==> src/rtl/ghost_motion_unit_pkg.sv <==
`default_nettype none
// ============================================================================
//  Module      : ghost_motion_unit_pkg
//  Description : Shared playfield geometry, direction codes and state encoding
//                used by the ghost motion unit.
//  Revision    : 1.0 - initial release
// ============================================================================
package ghost_motion_unit_pkg;

    // Playfield geometry and direction codes, same values as the shared defines
    localparam int WIDTH        = 640;
    localparam int HEIGHT       = 480;
    localparam int TILE_COL_NUM = 32;
    localparam int TILE_ROW_NUM = 24;

    localparam int X_W       = $clog2(WIDTH);
    localparam int Y_W       = $clog2(HEIGHT);
    localparam int WALL_BITS = TILE_ROW_NUM * TILE_COL_NUM;
    localparam int TIDX_W    = 8;

    localparam logic [1:0] DIR_UP    = 2'd0;
    localparam logic [1:0] DIR_DOWN  = 2'd1;
    localparam logic [1:0] DIR_LEFT  = 2'd2;
    localparam logic [1:0] DIR_RIGHT = 2'd3;

    typedef enum logic [1:0] {
        ST_IDLE   = 2'd0,
        ST_CHECK  = 2'd1,
        ST_MOVE   = 2'd2,
        ST_ARRIVE = 2'd3
    } gm_state_e;

    // Signed so that a step off the left/top edge is representable as -1
    typedef logic signed [TIDX_W-1:0] tile_idx_t;

    function automatic tile_idx_t tile_of(input int px, input int tile);
        return tile_idx_t'(px / tile);
    endfunction

endpackage
`default_nettype wire

==> src/rtl/ghost_motion_unit_wall_lookup.sv <==
`default_nettype none
// ============================================================================
//  Module      : ghost_wall_lookup
//  Description : Registered wall-bit select at a target tile plus a flag for
//                targets outside the legal box.
//  Revision    : 1.0 - initial release
// ============================================================================
module ghost_wall_lookup
    import ghost_motion_unit_pkg::*;
#(
    parameter int COL_MIN = 0,
    parameter int COL_MAX = TILE_COL_NUM - 1,
    parameter int ROW_MIN = 0,
    parameter int ROW_MAX = TILE_ROW_NUM - 1
) (
    input  logic                 clk,
    input  logic                 reset,
    input  logic                 sample_en,
    input  tile_idx_t            tgt_col,
    input  tile_idx_t            tgt_row,
    input  logic [WALL_BITS-1:0] tilemap_walls,
    output logic                 wall_hit,
    output logic                 out_of_bounds
);

    localparam int IDX_W = $clog2(WALL_BITS);

    // The legal box is also clipped to the map so the bit select never runs off
    localparam tile_idx_t LO_COL = tile_idx_t'((COL_MIN < 0) ? 0 : COL_MIN);
    localparam tile_idx_t HI_COL = tile_idx_t'((COL_MAX > TILE_COL_NUM - 1) ? TILE_COL_NUM - 1 : COL_MAX);
    localparam tile_idx_t LO_ROW = tile_idx_t'((ROW_MIN < 0) ? 0 : ROW_MIN);
    localparam tile_idx_t HI_ROW = tile_idx_t'((ROW_MAX > TILE_ROW_NUM - 1) ? TILE_ROW_NUM - 1 : ROW_MAX);

    logic             wall_q, wall_d;
    logic             oob_q, oob_d;
    logic             in_box;
    logic [IDX_W-1:0] bit_idx;

    always_comb begin
        wall_d  = wall_q;
        oob_d   = oob_q;
        in_box  = (tgt_col >= LO_COL) && (tgt_col <= HI_COL) &&
                  (tgt_row >= LO_ROW) && (tgt_row <= HI_ROW);
        bit_idx = '0;
        if (in_box) begin
            bit_idx = IDX_W'(int'(tgt_row) * TILE_COL_NUM + int'(tgt_col));
        end
        if (sample_en) begin
            oob_d  = !in_box;
            wall_d = in_box && tilemap_walls[bit_idx];
        end
    end

    always_ff @(posedge clk or negedge reset) begin
        if (!reset) begin
            wall_q <= 1'b0;
            oob_q  <= 1'b0;
        end else begin
            wall_q <= wall_d;
            oob_q  <= oob_d;
        end
    end

    assign wall_hit      = wall_q;
    assign out_of_bounds = oob_q;

endmodule
`default_nettype wire

==> src/rtl/ghost_motion_unit.sv <==
`default_nettype none
// ============================================================================
//  Module      : ghost_motion_unit
//  Description : Validates a ghost's requested next tile against walls and the
//                playfield box, then walks the sprite there on move ticks.
//  Revision    : 1.0 - initial release
// ============================================================================
module ghost_motion_unit
    import ghost_motion_unit_pkg::*;
#(
    parameter int TILE_SIZE = 20,
    parameter int STEP_PX   = 4,
    parameter int START_X   = 600,
    parameter int START_Y   = 320,
    parameter int BOUND_X0  = 0,
    parameter int BOUND_X1  = 620,
    parameter int BOUND_Y0  = 0,
    parameter int BOUND_Y1  = 460
) (
    input  logic                 clk,
    input  logic                 reset,
    input  logic                 move_tick,
    input  logic                 req_valid,
    output logic                 req_ready,
    input  logic [X_W-1:0]       req_x,
    input  logic [Y_W-1:0]       req_y,
    input  logic [1:0]           req_dir,
    input  logic [WALL_BITS-1:0] tilemap_walls,
    output logic [X_W-1:0]       x,
    output logic [Y_W-1:0]       y,
    output logic [X_W-1:0]       pix_x,
    output logic [Y_W-1:0]       pix_y,
    output logic [1:0]           direction,
    output logic                 arrive,
    output logic                 blocked
);

    localparam int STEPS = TILE_SIZE / STEP_PX;
    localparam int CNT_W = $clog2(STEPS + 1);

    localparam logic [CNT_W-1:0]      LAST_STEP = CNT_W'(STEPS - 1);
    localparam logic [X_W-1:0]        STEP_XV   = X_W'(STEP_PX);
    localparam logic [Y_W-1:0]        STEP_YV   = Y_W'(STEP_PX);
    localparam logic signed [X_W:0]   DX_TILE   = (X_W + 1)'(TILE_SIZE);
    localparam logic signed [Y_W:0]   DY_TILE   = (Y_W + 1)'(TILE_SIZE);
    localparam logic [X_W-1:0]        START_XV  = X_W'(START_X);
    localparam logic [Y_W-1:0]        START_YV  = Y_W'(START_Y);
    localparam tile_idx_t             START_COL = tile_of(START_X, TILE_SIZE);
    localparam tile_idx_t             START_ROW = tile_of(START_Y, TILE_SIZE);
    localparam tile_idx_t             ONE       = tile_idx_t'(1);
    localparam tile_idx_t             ZERO      = tile_idx_t'(0);

    gm_state_e        state_q, state_d;
    logic             phase_q, phase_d;
    logic [X_W-1:0]   x_q, x_d, pix_x_q, pix_x_d, req_x_q, req_x_d;
    logic [Y_W-1:0]   y_q, y_d, pix_y_q, pix_y_d, req_y_q, req_y_d;
    logic [1:0]       dir_q, dir_d, mv_dir_q, mv_dir_d, req_dir_q, req_dir_d;
    tile_idx_t        col_q, col_d, row_q, row_d;
    tile_idx_t        tgt_col_q, tgt_col_d, tgt_row_q, tgt_row_d;
    logic             legal_q, legal_d;
    logic [CNT_W-1:0] step_q, step_d;

    logic signed [X_W:0] dx;
    logic signed [Y_W:0] dy;
    logic                dx_pos, dx_neg, dx_zero, dy_pos, dy_neg, dy_zero;
    logic                legal_w;
    logic [1:0]          dir_w;
    tile_idx_t           tgt_col_w, tgt_row_w;
    logic                sample_en, wall_hit, out_of_bounds, reject;

    // Movement follows the deltas; the controller's hint is only captured
    logic unused_req_dir;
    assign unused_req_dir = ^req_dir_q;

    always_comb begin
        dx        = $signed({1'b0, req_x_q}) - $signed({1'b0, x_q});
        dy        = $signed({1'b0, req_y_q}) - $signed({1'b0, y_q});
        dx_pos    = (dx == DX_TILE);
        dx_neg    = (dx == -DX_TILE);
        dx_zero   = (dx == '0);
        dy_pos    = (dy == DY_TILE);
        dy_neg    = (dy == -DY_TILE);
        dy_zero   = (dy == '0);
        legal_w   = ((dx_pos || dx_neg) && dy_zero) || ((dy_pos || dy_neg) && dx_zero);
        dir_w     = DIR_DOWN;
        if (dx_pos)      dir_w = DIR_RIGHT;
        else if (dx_neg) dir_w = DIR_LEFT;
        else if (dy_neg) dir_w = DIR_UP;
        tgt_col_w = col_q + (dx_pos ? ONE : (dx_neg ? -ONE : ZERO));
        tgt_row_w = row_q + (dy_pos ? ONE : (dy_neg ? -ONE : ZERO));
    end

    assign sample_en = (state_q == ST_CHECK) && !phase_q;

    ghost_wall_lookup #(
        .COL_MIN (BOUND_X0 / TILE_SIZE),
        .COL_MAX (BOUND_X1 / TILE_SIZE),
        .ROW_MIN (BOUND_Y0 / TILE_SIZE),
        .ROW_MAX (BOUND_Y1 / TILE_SIZE)
    ) u_wall_lookup (
        .clk           (clk),
        .reset         (reset),
        .sample_en     (sample_en),
        .tgt_col       (tgt_col_w),
        .tgt_row       (tgt_row_w),
        .tilemap_walls (tilemap_walls),
        .wall_hit      (wall_hit),
        .out_of_bounds (out_of_bounds)
    );

    assign reject = !legal_q || wall_hit || out_of_bounds;

    always_comb begin
        state_d   = state_q;
        phase_d   = phase_q;
        x_d       = x_q;
        y_d       = y_q;
        pix_x_d   = pix_x_q;
        pix_y_d   = pix_y_q;
        req_x_d   = req_x_q;
        req_y_d   = req_y_q;
        req_dir_d = req_dir_q;
        dir_d     = dir_q;
        mv_dir_d  = mv_dir_q;
        col_d     = col_q;
        row_d     = row_q;
        tgt_col_d = tgt_col_q;
        tgt_row_d = tgt_row_q;
        legal_d   = legal_q;
        step_d    = step_q;
        req_ready = 1'b0;
        arrive    = 1'b0;
        blocked   = 1'b0;
        case (state_q)
            ST_IDLE: begin
                req_ready = 1'b1;
                if (req_valid) begin
                    req_x_d   = req_x;
                    req_y_d   = req_y;
                    req_dir_d = req_dir;
                    phase_d   = 1'b0;
                    state_d   = ST_CHECK;
                end
            end
            ST_CHECK: begin
                // First cycle classifies and samples the wall; second decides
                if (!phase_q) begin
                    legal_d   = legal_w;
                    mv_dir_d  = dir_w;
                    tgt_col_d = tgt_col_w;
                    tgt_row_d = tgt_row_w;
                    phase_d   = 1'b1;
                end else begin
                    phase_d = 1'b0;
                    if (reject) begin
                        blocked = 1'b1;
                        state_d = ST_IDLE;
                    end else begin
                        dir_d   = mv_dir_q;
                        step_d  = '0;
                        state_d = ST_MOVE;
                    end
                end
            end
            ST_MOVE: begin
                if (move_tick) begin
                    case (mv_dir_q)
                        DIR_UP:   pix_y_d = pix_y_q - STEP_YV;
                        DIR_DOWN: pix_y_d = pix_y_q + STEP_YV;
                        DIR_LEFT: pix_x_d = pix_x_q - STEP_XV;
                        default:  pix_x_d = pix_x_q + STEP_XV;
                    endcase
                    step_d = step_q + CNT_W'(1);
                    // Commit on the final tick so x/y change together with arrive
                    if (step_q == LAST_STEP) begin
                        x_d     = req_x_q;
                        y_d     = req_y_q;
                        col_d   = tgt_col_q;
                        row_d   = tgt_row_q;
                        state_d = ST_ARRIVE;
                    end
                end
            end
            ST_ARRIVE: begin
                arrive  = 1'b1;
                state_d = ST_IDLE;
            end
            default: state_d = ST_IDLE;
        endcase
    end

    always_ff @(posedge clk or negedge reset) begin
        if (!reset) begin
            state_q <= ST_IDLE;
        end else begin
            state_q <= state_d;
        end
    end

    always_ff @(posedge clk or negedge reset) begin
        if (!reset) begin
            phase_q   <= 1'b0;
            x_q       <= START_XV;
            y_q       <= START_YV;
            pix_x_q   <= START_XV;
            pix_y_q   <= START_YV;
            req_x_q   <= START_XV;
            req_y_q   <= START_YV;
            req_dir_q <= DIR_DOWN;
            dir_q     <= DIR_DOWN;
            mv_dir_q  <= DIR_DOWN;
            col_q     <= START_COL;
            row_q     <= START_ROW;
            tgt_col_q <= START_COL;
            tgt_row_q <= START_ROW;
            legal_q   <= 1'b0;
            step_q    <= '0;
        end else begin
            phase_q   <= phase_d;
            x_q       <= x_d;
            y_q       <= y_d;
            pix_x_q   <= pix_x_d;
            pix_y_q   <= pix_y_d;
            req_x_q   <= req_x_d;
            req_y_q   <= req_y_d;
            req_dir_q <= req_dir_d;
            dir_q     <= dir_d;
            mv_dir_q  <= mv_dir_d;
            col_q     <= col_d;
            row_q     <= row_d;
            tgt_col_q <= tgt_col_d;
            tgt_row_q <= tgt_row_d;
            legal_q   <= legal_d;
            step_q    <= step_d;
        end
    end

    assign x         = x_q;
    assign y         = y_q;
    assign pix_x     = pix_x_q;
    assign pix_y     = pix_y_q;
    assign direction = dir_q;

endmodule
`default_nettype wire

==> config.mk <==
export PLATFORM = ihp-sg13g2
export DESIGN_NAME = ghost_motion_unit
export DESIGN_NICKNAME = d
export VERILOG_FILES = /design/src/rtl/ghost_motion_unit_pkg.sv /design/src/rtl/ghost_motion_unit_wall_lookup.sv /design/src/rtl/ghost_motion_unit.sv
export SDC_FILE = /design/constraint.sdc
export NUM_CORES = 1
export LEC_CHECK = 0
export ABC_AREA = 0
export BUFFER_PORTS_ARGS = -buffer_cell sg13g2_buf_2
export CAP_MARGIN = 20
export CORE_AREA = 18 18 270 273
export CTS_BUF_LIST = sg13g2_buf_8
export CTS_CLUSTER_SIZE = 6
export DETAILED_ROUTE_END_ITERATION = 8
export DIE_AREA = 0 0 288 291
export PLACE_DENSITY = 0.77
export SYNTH_ARGS = -nofsm -noshare
export SYNTH_HDL_FRONTEND = slang
export SYNTH_HIERARCHICAL = 1
export SYNTH_SLANG_ARGS = --single-unit
export TNS_END_PERCENT = 5
==> constraint.sdc <==
create_clock -name clk -period 3.8 [get_ports clk]
set_clock_uncertainty 0.1 [all_clocks]
set_input_delay 0.76 -clock clk [delete_from_list [all_inputs] [get_ports clk]]
set_output_delay 0.76 -clock clk [all_outputs]
set_load 0.005 [all_outputs]
# Yosys cells after proc, flatten, opt, wreduce, memory -nomap -nowiden
# Index checks and enable logic that the tools add are counted.
# totals
ff_bits	102
latchBits	0
ramBits	0
romBits	0
out_inout_bits	43
word_cells	113
mem_count	0
# op_classes
add_sub_neg	10
mul	0
div	0
magnitude_cmp	5
eq_ne	15
shift	0
muxes	30
n_bitwise	3
reduce_logical	32
# op_table
operator	count
2-to-1 mux 8 bit	4
equality test 11 x 6 -> 1 bit (second input constant)	2
equality test 10 x 6 -> 1 bit (second input constant)	2
case mux 10 bit (2 select lines)	1
case mux 9 bit (2 select lines)	1
adder 8 bit	2
greater-or-equal comparator 8 x 1 -> 1 bit (second input constant)	2
<= comparator 8 x 6 -> 1 bit (second input constant)	2
2-to-1 mux 2 bit	7
AND reduction 3 bit	4
zero test 11 bit	1
less-than comparator 10 x 11 -> 1 bit (second input constant)	1
subtractor 10 x 10 -> 11 bit	1
adder 10 x 3 -> 10 bit (second input constant)	1
adder 10 x 8 -> 10 bit	1
binary-select mux 1 bit (select 10 bit)	1
zero test 10 bit	1
2-to-1 mux 10 bit	1
inequality test 2 bit (second input constant)	5
subtractor 10 x 3 -> 10 bit (second input constant)	1
subtractor 9 x 9 -> 10 bit	1
adder 9 x 3 -> 9 bit (second input constant)	1
2-to-1 mux 1 bit	9
2-to-1 mux 3 bit	3
other kinds (17)	40

# Longest topological paths before layout
# Gate-level depths: netlist of the first run.
# logic_depth
word_depth	13
depth_mapped	28
mapped_depth_nobuf	20

# Hierarchy
# Netlist of the first run, hierarchy kept.
# modules_own_cells
mod	n_inst	cells_each	area_per_inst_um2	seq_area_each_um2
ghost_wall_lookup	1	1371	15959.5	98.0
ghost_motion_unit	1	688	10867.7	4702.9

# Worst setup path before layout of the first run
# Ideal clock, no wire load.
# synth_path
path_kind	register to register
from	register req_y_q[4]
to	register u_wall_lookup.wall_q (netlist: u_wall_lookup/wall_hit)
t_arrival_ns	3.042
setup_slack_ns	0.532
path_stages_with_launch	25
n_path_buf	6
synth_period_minus_slack_ns	3.268
path_cell_list	dfrbpq_1 -> buf_8 -> nand2b_1 -> a221oi_1 -> or3_1 -> buf_8 -> or4_1 -> a21o_1 -> a221oi_1 -> and2_1 -> buf_8 -> a22oi_1 -> xnor2_1 -> or4_1 -> buf_4 -> nor4_1 -> buf_16 -> buf_8 -> nand4_1 -> o21ai_1 -> nor3_1 -> a221oi_1 -> nand3b_1 -> a22oi_1 -> nand3b_1
# synth_via
elab_chain_cells	12
word_cells_on_any_way	15
classes_between	add/sub: 3; order compare: 2; eq/ne: 2; mux: 5; reduce/logical: 3
# synth_lines
item	line_no	text
from (decl)	ghost_motion_unit.sv:56	logic [Y_W-1:0] y_q, y_d, pix_y_q, pix_y_d, req_y_q, req_y_d;
from (signal assigned)	ghost_motion_unit.sv:225	req_y_q <= req_y_d;
subtractor 9 x 9 -> 10 bit (*)	ghost_motion_unit.sv:77	dy = $signed({1'b0, req_y_q}) - $signed({1'b0, y_q});
equality test 10 x 6 -> 1 bit	ghost_motion_unit.sv:82	dy_neg = (dy == -DY_TILE);
2-to-1 mux 8 bit	ghost_motion_unit.sv:90	tgt_row_w = row_q + (dy_pos ? ONE : (dy_neg ? -ONE : ZERO));
2-to-1 mux 8 bit (*)	ghost_motion_unit.sv:90	
adder 8 bit (*)	ghost_motion_unit.sv:90	
via tgt_row_w[7]	ghost_motion_unit.sv:68	tile_idx_t tgt_col_w, tgt_row_w;
greater-or-equal comparator 8 x 1 -> 1 bit	ghost_motion_unit_wall_lookup.sv:43	(tgt_row >= LO_ROW) && (tgt_row <= HI_ROW);
logical AND 1 bit	ghost_motion_unit_wall_lookup.sv:42	in_box = (tgt_col >= LO_COL) && (tgt_col <= HI_COL) &&
logical AND 1 bit (*)	ghost_motion_unit_wall_lookup.sv:43	
2-to-1 mux 10 bit	ghost_motion_unit_wall_lookup.sv:45	if (in_box) begin
binary-select mux 1 bit (select 10 bit)	ghost_motion_unit_wall_lookup.sv:50	wall_d = in_box && tilemap_walls[bit_idx];
2-to-1 mux 1 bit (implied by the code)	ghost_motion_unit_wall_lookup.sv:50	
logical AND 1 bit (*)	ghost_motion_unit_wall_lookup.sv:50	
to (signal assigned)	ghost_motion_unit_wall_lookup.sv:59	wall_q <= wall_d;
to (decl)	ghost_motion_unit_wall_lookup.sv:34	logic wall_q, wall_d;
# Mark *: on every way through the listed nets, which the timed path passes. The rest lies on a longest branch. The select of a mux whose other input is x is not followed.
# A chain may end at the register's enable or synchronous reset.

# Worst setup path in the final report of the first run
# layout_path
from	register y_q[0] (netlist: y[0])
to	register u_wall_lookup.wall_q (netlist: u_wall_lookup/wall_hit)
# layout_via
elab_chain_cells	12
word_cells_on_any_way	15
classes_between	add/sub: 3; order compare: 2; eq/ne: 2; mux: 5; reduce/logical: 3
# layout_lines
item	line_no	text
from (decl)	ghost_motion_unit.sv:56	
from (signal assigned)	ghost_motion_unit.sv:221	y_q <= y_d;
subtractor 9 x 9 -> 10 bit (*)	ghost_motion_unit.sv:77	
equality test 10 x 6 -> 1 bit	ghost_motion_unit.sv:82	
2-to-1 mux 8 bit	ghost_motion_unit.sv:90	
2-to-1 mux 8 bit (*)	ghost_motion_unit.sv:90	
adder 8 bit (*)	ghost_motion_unit.sv:90	
via tgt_row_w[7]	ghost_motion_unit.sv:68	
greater-or-equal comparator 8 x 1 -> 1 bit	ghost_motion_unit_wall_lookup.sv:43	
logical AND 1 bit	ghost_motion_unit_wall_lookup.sv:42	
logical AND 1 bit (*)	ghost_motion_unit_wall_lookup.sv:43	
2-to-1 mux 10 bit	ghost_motion_unit_wall_lookup.sv:45	
binary-select mux 1 bit (select 10 bit)	ghost_motion_unit_wall_lookup.sv:50	
2-to-1 mux 1 bit (implied by the code)	ghost_motion_unit_wall_lookup.sv:50	
logical AND 1 bit (*)	ghost_motion_unit_wall_lookup.sv:50	
# Marks and branches as above.

==> results of run 1 <==
-- sequential cells by signal, summed over array words and instances, names as in the netlist --
name / count
req_x_q: 10
x: 10
req_y_q: 9
y: 9
col_q: 8
pix_x: 8
row_q: 8
tgt_col_q: 8
tgt_row_q: 8
pix_y: 7
step_q: 3
direction: 2
mv_dir_q: 2
state_q: 2
legal_q: 1
phase_q: 1
u_wall_lookup/out_of_bounds: 1
u_wall_lookup/wall_hit: 1
-- worst paths after layout --
| path | start | endpoint | slack (ps) | cells after the start |
|---|---|---|---|---|
| hold reg to reg | tgt_col_q[2]$_DFFE_PN1P_ | col_q[2]$_DFFE_PN1P_ | 180 | 2 |
| setup / recovery | y[0]$_DFFE_PN0P_ | u_wall_lookup/wall_hit$_DFFE_PN0P_ | -30 | 27 |
| setup reg to reg | y[0]$_DFFE_PN0P_ | u_wall_lookup/wall_hit$_DFFE_PN0P_ | -30 | 27 |
| hold / removal | tgt_col_q[2]$_DFFE_PN1P_ | col_q[2]$_DFFE_PN1P_ | 180 | 2 |
| min in group asynchronous | reset | req_x_q[3]$_DFFE_PN1P_ | 680 | 1 |
| max in group asynchronous | reset | phase_q$_DFFE_PN0P_ | 2130 | 4 |
-- cell families (layout without fill, tap and decap cells) --
logic type	count (synthesis)	after routing	synth area share, %
simple gates	785	785	27.0
xor+xnor	48	48	2.60
flops	98	98	17.9
buf+inv	329	1436	12.6
other cells	1	5	0.0271
compound gates	580	580	22.4
mux	218	218	17.4
-- synth_stat cells, drive strengths merged --
cell    instances
a21oi         140
nor4           53
buf           223
a21o           28
nand2         153
nand3          66
nand3b         15
nand2b         88
tielo           1
nor2b          43
or2            33
or4            13
dfrbpq         98
nor2          128
xnor2          30
xor2           18
nor3           58
nand4          46
o21ai         251
and3            8
a221oi        100
and2           53
or3            14
a22oi          61
and4           14
mux2          183
inv           106
mux4           35
-- area by class of cell --
type | count | area, sq um | share of cell area, %
sequential | 98 | 4800 | 13.1
clock buffer | 17 | 401 | 1.09
antenna | 1 | 5.44 | 0.0148
tie | 4 | 29.0 | 0.0789
clock inverter | 14 | 76.2 | 0.207
inverter | 106 | 584 | 1.59
timing repair buffer | 1299 | 12000 | 32.5
multi-input combinational | 1631 | 18900 | 51.4
-- critical path: stages, from the launching register on --
cell	delay [ps]
dfrbpq_1	180
nor2b_2	140
a221oi_1	110
buf_1	90
a221oi_1	130
buf_2	140
a22oi_1	140
buf_1	110
a21oi_1	90
nor3_2	90
nor4_2	240
a22oi_1	150
xnor2_1	130
buf_2	90
nor4_2	190
buf_8	140
nand4_1	230
buf_8	160
buf_1	80
buf_2	130
o21ai_1	130
o21ai_1	120
nand2b_1	110
nand4_1	70
nand3_1	110
o21ai_1	110
a22oi_1	90
nand3b_1	100
-- per-stage QoR --
step	area, sq um	total power, mW	utilization (%)	hold slack [ps]	std cells
floorplan	26900	2.40	-	162	2062
global placement	35000	2.82	55.0	169	3060
detailed placement	35000	2.87	55.0	178	3061
CTS	35800	3.50	56.2	186	3116
global route	36800	3.74	57.8	198	3170
finish	36800	3.58	57.8	183	3170
-- power breakdown --
part	internal, mW	switching, mW
registers	1.53	0.0921
logic	0.669	0.668
clock network	0.337	0.273
-- routing by layer --
metal	routed length, um	vias to the layer above
Metal5	745	-
Metal4	17700	86
Metal3	56100	2044
Metal2	55700	10400
Metal1	-	9785
-- repair_timing --
| item | 4_1_cts | 5_1_grt |
|---|---|---|
| endpoints found under the setup margin | 1 | 1 |
| resized for setup | 14 | 128 |
| pin swaps | 14 | 66 |
| setup buffers | 24 | 54 |
==> impl_metrics.py, run 1 <==
metrics = {
    "critical_path": {
        "crit_path_end_kind": "flop",
        "crit_required_ps": 3820,
        "cp_max_fo": 7,
        "cp.arrival_ps": 3850,
        "start_kind": "flop",
        "crit_type": "flop to flop",
    },
    "sta": {
        "fin_crit_sh_pct": 101,
        "tightest_slew_ps": 351,
        "slew_headroom_pct": 86.0,
        "fmax_mhz": 261,
        "report.final.hold_viol_count": 0,
        "drv_fanout": 1,
        "period_needed_ps": 3830,
        "fin_ws_ps": -30.7,
        "drv_slew": 0,
        "setup-violations-final": 1,
        "rsz0062_at_grt": "yes",
        "setup_tns_ps": -30.7,
    },
    "synth": {
        "synth-seq-cells": 98,
        "yosysWarnings": 4,
        "ys_seq_area_share_pct": 17.9,
        "syn_inst": 2059,
        "yosysTopAreaCellShare_pct": 17.9,
        "avgSynthCellArea_sq_um": 13.0,
        "synth_cell_types": 41,
        "yosysTopAreaCell": "dfrbpq_1",
        "synth_area_leaders": "dfrbpq_1, mux2_1, o21ai_1",
        "netlist_area_sq_mm": 0.0268,
    },
    "clocking": {
        "hold_buffers": 0,
        "clockRootBuffer": "buf_8",
        "cts_buffer_depth": 2,
        "ctsHtreeMaxLevel": 4,
        "insertion_delay_ps": 230,
        "cts_buffers": 17,
        "clock-sinks": 98,
        "clk_pin_slew_ps": 40,
        "cts_tree": "done",
    },
    "hold_path": {
        "hp-class": "flop to flop",
    },
    "power": {
        "power_density_mw_per_mm2": 97.2,
        "max-vdd-ir-drop_mv": 2.28,
        "p_leak_nw": 1920,
    },
    "floorplanning": {
        "dieArea_sq_mm": 0.0838,
        "tapCellCount": 0,
        "io-pin-count": 836,
        "die_x_um": 288,
        "core-area_sq_mm": 0.0637,
        "fp.dieH_um": 291,
        "initial_core_util_pct": 42.1,
        "rows": 67,
    },
    "grt": {
        "grt_pass1_vias": 20600,
        "grt_pass1_wl_mm": 176,
        "antenna_found_initial": 1,
        "grt_util_all_layers_pct": 19.2,
        "grt_use_metal2_pct": 45.9,
        "grt_overflow": 0,
        "grt_max_degree": 17,
        "top_usage_layer": "Metal2",
        "metal4_usage_pct": 3.33,
        "grt_use_metal3_pct": 29.7,
    },
    "outcome": {
        "violations": "max-fanout violations, negative setup slack",
        "status": "finished, violations left",
    },
    "job": {
        "maxCapViolCount": 0,
    },
    "placed_design": {
        "place_ws_ps": -252,
        "dp_hpwl_mm": 113,
        "gp_congestion": 0.768,
        "io_buffers": 829,
    },
    "layout": {
        "fill_cells": 3595,
        "drive_gt1_share_pct": 35.0,
        "layout_common_cells": "buf_2, buf_1, o21ai_1",
        "final_common_cell": "buf_2",
        "layout.nets": 3950,
        "area_growth_pct": 37.2,
    },
    "route": {
        "drc_errors": 0,
        "first_pass_iters": 5,
        "drt_iter0_markers": 3036,
        "wirelength_mm": 130,
        "dr_total_vias": 22300,
        "via_per_inst": 7.04,
        "post_drt_wl_per_cell_um": 41.1,
        "postRouteAntennaNets": 0,
    },
}
Power figures use the tool's default switching activity.
==> run 2, diff against run 1 <==
ABC_AREA = 1   (was 0)
CORE_AREA = 18 18 268 271   (was 18 18 270 273)
CTS_BUF_LIST = sg13g2_buf_16   (was sg13g2_buf_8)
DIE_AREA = 0 0 286 289   (was 0 0 288 291)
PLACE_DENSITY = 0.81   (was 0.77)
clock period = 4.5 ns   (was 3.8 ns; I/O delays follow)
==> run 2 against run 1 <==
  * The run ends with max-fanout violations unresolved
  * Area after synthesis up 5.6%
  * Flip-flop and latch count unchanged
  * Synthesized cell count rose by 30%
  * Via count decreased by 0.27%
  * Critical path depth is 19 higher
  * Combinational power down 13%
  * Worst hold slack better by 1.3 ps
  * Cell count grew 18%
  * Routed wire length is 11% lower
  * Worst setup slack better by 260 ps
  * Largest cell class unchanged
  * Largest power group unchanged
==> impl_metrics.py, run 2 <==
metrics = {
    "clocking": {
        "clk_pin_slew_ps": 30,
        "cts_buffers": 17,
        "ctsHtreeMaxLevel": 4,
        "clockRootBuffer": "buf_16",
        "clock-sinks": 98,
        "hold_buffers": 0,
        "cts_buffer_depth": 2,
        "cts_tree": "done",
        "insertion_delay_ps": 220,
    },
    "synth": {
        "yosysTopAreaCellShare_pct": 16.9,
        "synth_most_common_cell": "nand3_1",
        "yosysWarnings": 4,
        "synth_top_cells_by_count": "nand3_1, nand2b_1, nand2_1, inv_1, a21oi_1",
        "synth_cell_types": 36,
        "netlist_area_sq_mm": 0.0283,
        "ys_seq_area_share_pct": 16.9,
        "yosysTopAreaCell": "dfrbpq_1",
        "avgSynthCellArea_sq_um": 10.6,
        "synth_ff_type": "dfrbpq_1",
        "synth_area_leaders": "dfrbpq_1, nand3_1, nand2b_1",
        "synth-seq-cells": 98,
        "syn_inst": 2682,
    },
    "sta": {
        "slew_headroom_pct": 79.8,
        "fmax_mhz": 234,
        "setup_tns_ps": 0,
        "report.final.hold_viol_count": 0,
        "drv_fanout": 1,
        "setup-violations-final": 0,
        "drv_slew": 0,
        "fin_ws_ps": 227,
        "fin_crit_sh_pct": 95.0,
        "period_needed_ps": 4270,
        "tightest_slew_ps": 506,
    },
    "route": {
        "metal2Wirelength_mm": 54.4,
        "postRouteAntennaNets": 0,
        "dr_total_vias": 22200,
        "wirelength_mm": 116,
        "routed-wl-metal3_mm": 50.6,
        "via_per_inst": 5.95,
        "drt_iter0_markers": 2207,
        "first_pass_iters": 5,
        "drc_errors": 0,
        "metal4_length_mm": 10.6,
        "post_drt_wl_per_cell_um": 31.0,
    },
    "critical_path": {
        "crit_required_ps": 4510,
        "reg2reg_depth": 46,
        "critPathSlowestCell": "nand3_1",
        "cp_max_fo": 8,
        "max_stage_delay_ps": 210,
        "critPathLaunch": "req_y_q[1]$_DFFE_PN0P_",
        "cp.depth": 46,
        "critPathBufInv": 8,
        "r2r_start": "req_y_q[1]$_DFFE_PN0P_",
        "crit_path_end_kind": "flop",
        "crit_top_cell": "nand2_2",
        "cp.arrival_ps": 4280,
        "reg2reg_to": "u_wall_lookup/wall_hit$_DFFE_PN0P_",
        "crit_type": "flop to flop",
        "r2r_setup_slack_ps": 230,
        "critPathTopFamily": "simple AND/OR/NAND/NOR gates",
        "start_kind": "flop",
        "cp-endpoint": "u_wall_lookup/wall_hit$_DFFE_PN0P_",
    },
    "floorplanning": {
        "fp.dieH_um": 289,
        "initial_core_util_pct": 45.5,
        "core-area_sq_mm": 0.0623,
        "rows": 66,
        "io-pin-count": 836,
        "die_x_um": 286,
        "dieArea_sq_mm": 0.0827,
        "tapCellCount": 0,
    },
    "grt": {
        "grt_overflow": 0,
        "grt_pass1_wl_mm": 159,
        "grt_pass1_vias": 20400,
        "grt_max_degree": 17,
        "grt_util_all_layers_pct": 17.2,
        "antenna_found_initial": 0,
    },
    "outcome": {
        "status": "finished, violations left",
        "violations": "max-fanout violations",
    },
    "hold_path": {
        "hold_start": "pix_x[9]$_DFFE_PN1P_",
        "hp-class": "flop to flop",
    },
    "placed_design": {
        "io_buffers": 829,
        "gp_congestion": 0.612,
        "dp_hpwl_mm": 101,
        "place_ws_ps": -57.8,
    },
    "layout": {
        "layout.nets": 4518,
        "final_common_cell": "buf_2",
        "area_growth_pct": 31.8,
        "layout_common_cells": "buf_2, nand3_1, nand2b_1",
        "diodes": 0,
        "drive_gt1_share_pct": 29.6,
    },
    "power": {
        "max-vdd-ir-drop_mv": 3.34,
        "power_density_mw_per_mm2": 92.4,
        "p_leak_nw": 1760,
    },
    "job": {
        "maxCapViolCount": 0,
    },
}
[run 2: cell types whose count changed in the layout (fill, tap and decap cells not counted), sizes merged, moves of 69 or more]
cell / delta
nor2: +140
nand3: +376
mux2: -173
o21ai: -107
buf: -69
a21oi: +137
nand2: +220
inv: +173
nand2b: +324
a221oi: -100
[run 2: final cells by class]
cell class / instances / area [sq um]
multi-input combinational: 2095 / 18900
inverter: 279 / 1560
clock inverter: 14 / 76.2
tie: 4 / 29.0
timing repair buffer: 1230 / 11200
fill: 3779 / 24900
clock buffer: 17 / 771
sequential: 98 / 4810
[run 2: cells by family after synthesis]
logic type | after synthesis | share of synthesized area (%)
DFF | 98 | 16.9
buffers and inverters | 488 | 16.8
xor gates and xnor gates | 59 | 3.02
other | 1 | 0.0256
AOI/OAI and AO/OA | 433 | 14.1
muxes | 10 | 0.640
and+or+nand+nor | 1593 | 48.5
[run 2: timing repair]
action / 4_1_cts / 5_1_grt
cloned: 0 / 0
pin swaps: 1 / 58
endpoints found under the hold margin: 0 / 0
setup endpoints to repair: 1 / 1
setup buffers: 4 / 39
resized for setup: 1 / 142
[run 2: how the worst min path moves through the flow]
| stage | to | slack, ps | cells past startpoint |
|---|---|---|---|
| 5_1_grt | pix_x[9]$_DFFE_PN1P_ | 190 | 1 |
| 2_1_floorplan | pix_x[9]$_DFFE_PN1P_ | 160 | 1 |
| 4_1_cts | pix_x[9]$_DFFE_PN1P_ | 180 | 1 |
| 3_3_place_gp | pix_y[8]$_DFFE_PN1P_ | 170 | 1 |
| 3_5_place_dp | pix_x[9]$_DFFE_PN1P_ | 170 | 1 |
| 6_report | pix_x[9]$_DFFE_PN1P_ | 180 | 1 |
[run 2: report_power, final]
group | switching, mW | internal (mW)
logic | 0.602 | 0.557
clock network | 0.269 | 0.554
registers | 0.0853 | 1.38
total | 0.956 | 2.49
[run 2: per-stage QoR]
stage	hold WS (ps)	instances	total power, mW	utilization [%]	area [sq um]
final	184	3737	3.45	60.0	37300
after global routing	194	3737	3.62	60.0	37300
after CTS	182	3701	3.41	58.6	36500
after detailed placement	175	3666	2.58	57.2	35600
after global placement	170	3666	2.54	57.2	35600
after floorplan	160	2685	2.13	-	28400
[run 2: worst reg2reg max path, delay by kind of cell, from the launching register on]
family	cells	stage delay (ps)
compound gates	5	480
xor+xnor	1	100
buf+inv	8	820
flops	1	200
simple gates	32	2470
[run 2: metal layers]
layer	GRT usage, %	vias to the layer above	part of all wire, %
Metal5	0.0628	-	0.26
Metal4	1.36	28	9.1
Metal3	26.8	1342	44
Metal2	42.2	10000	47
Metal1	-	10800	-
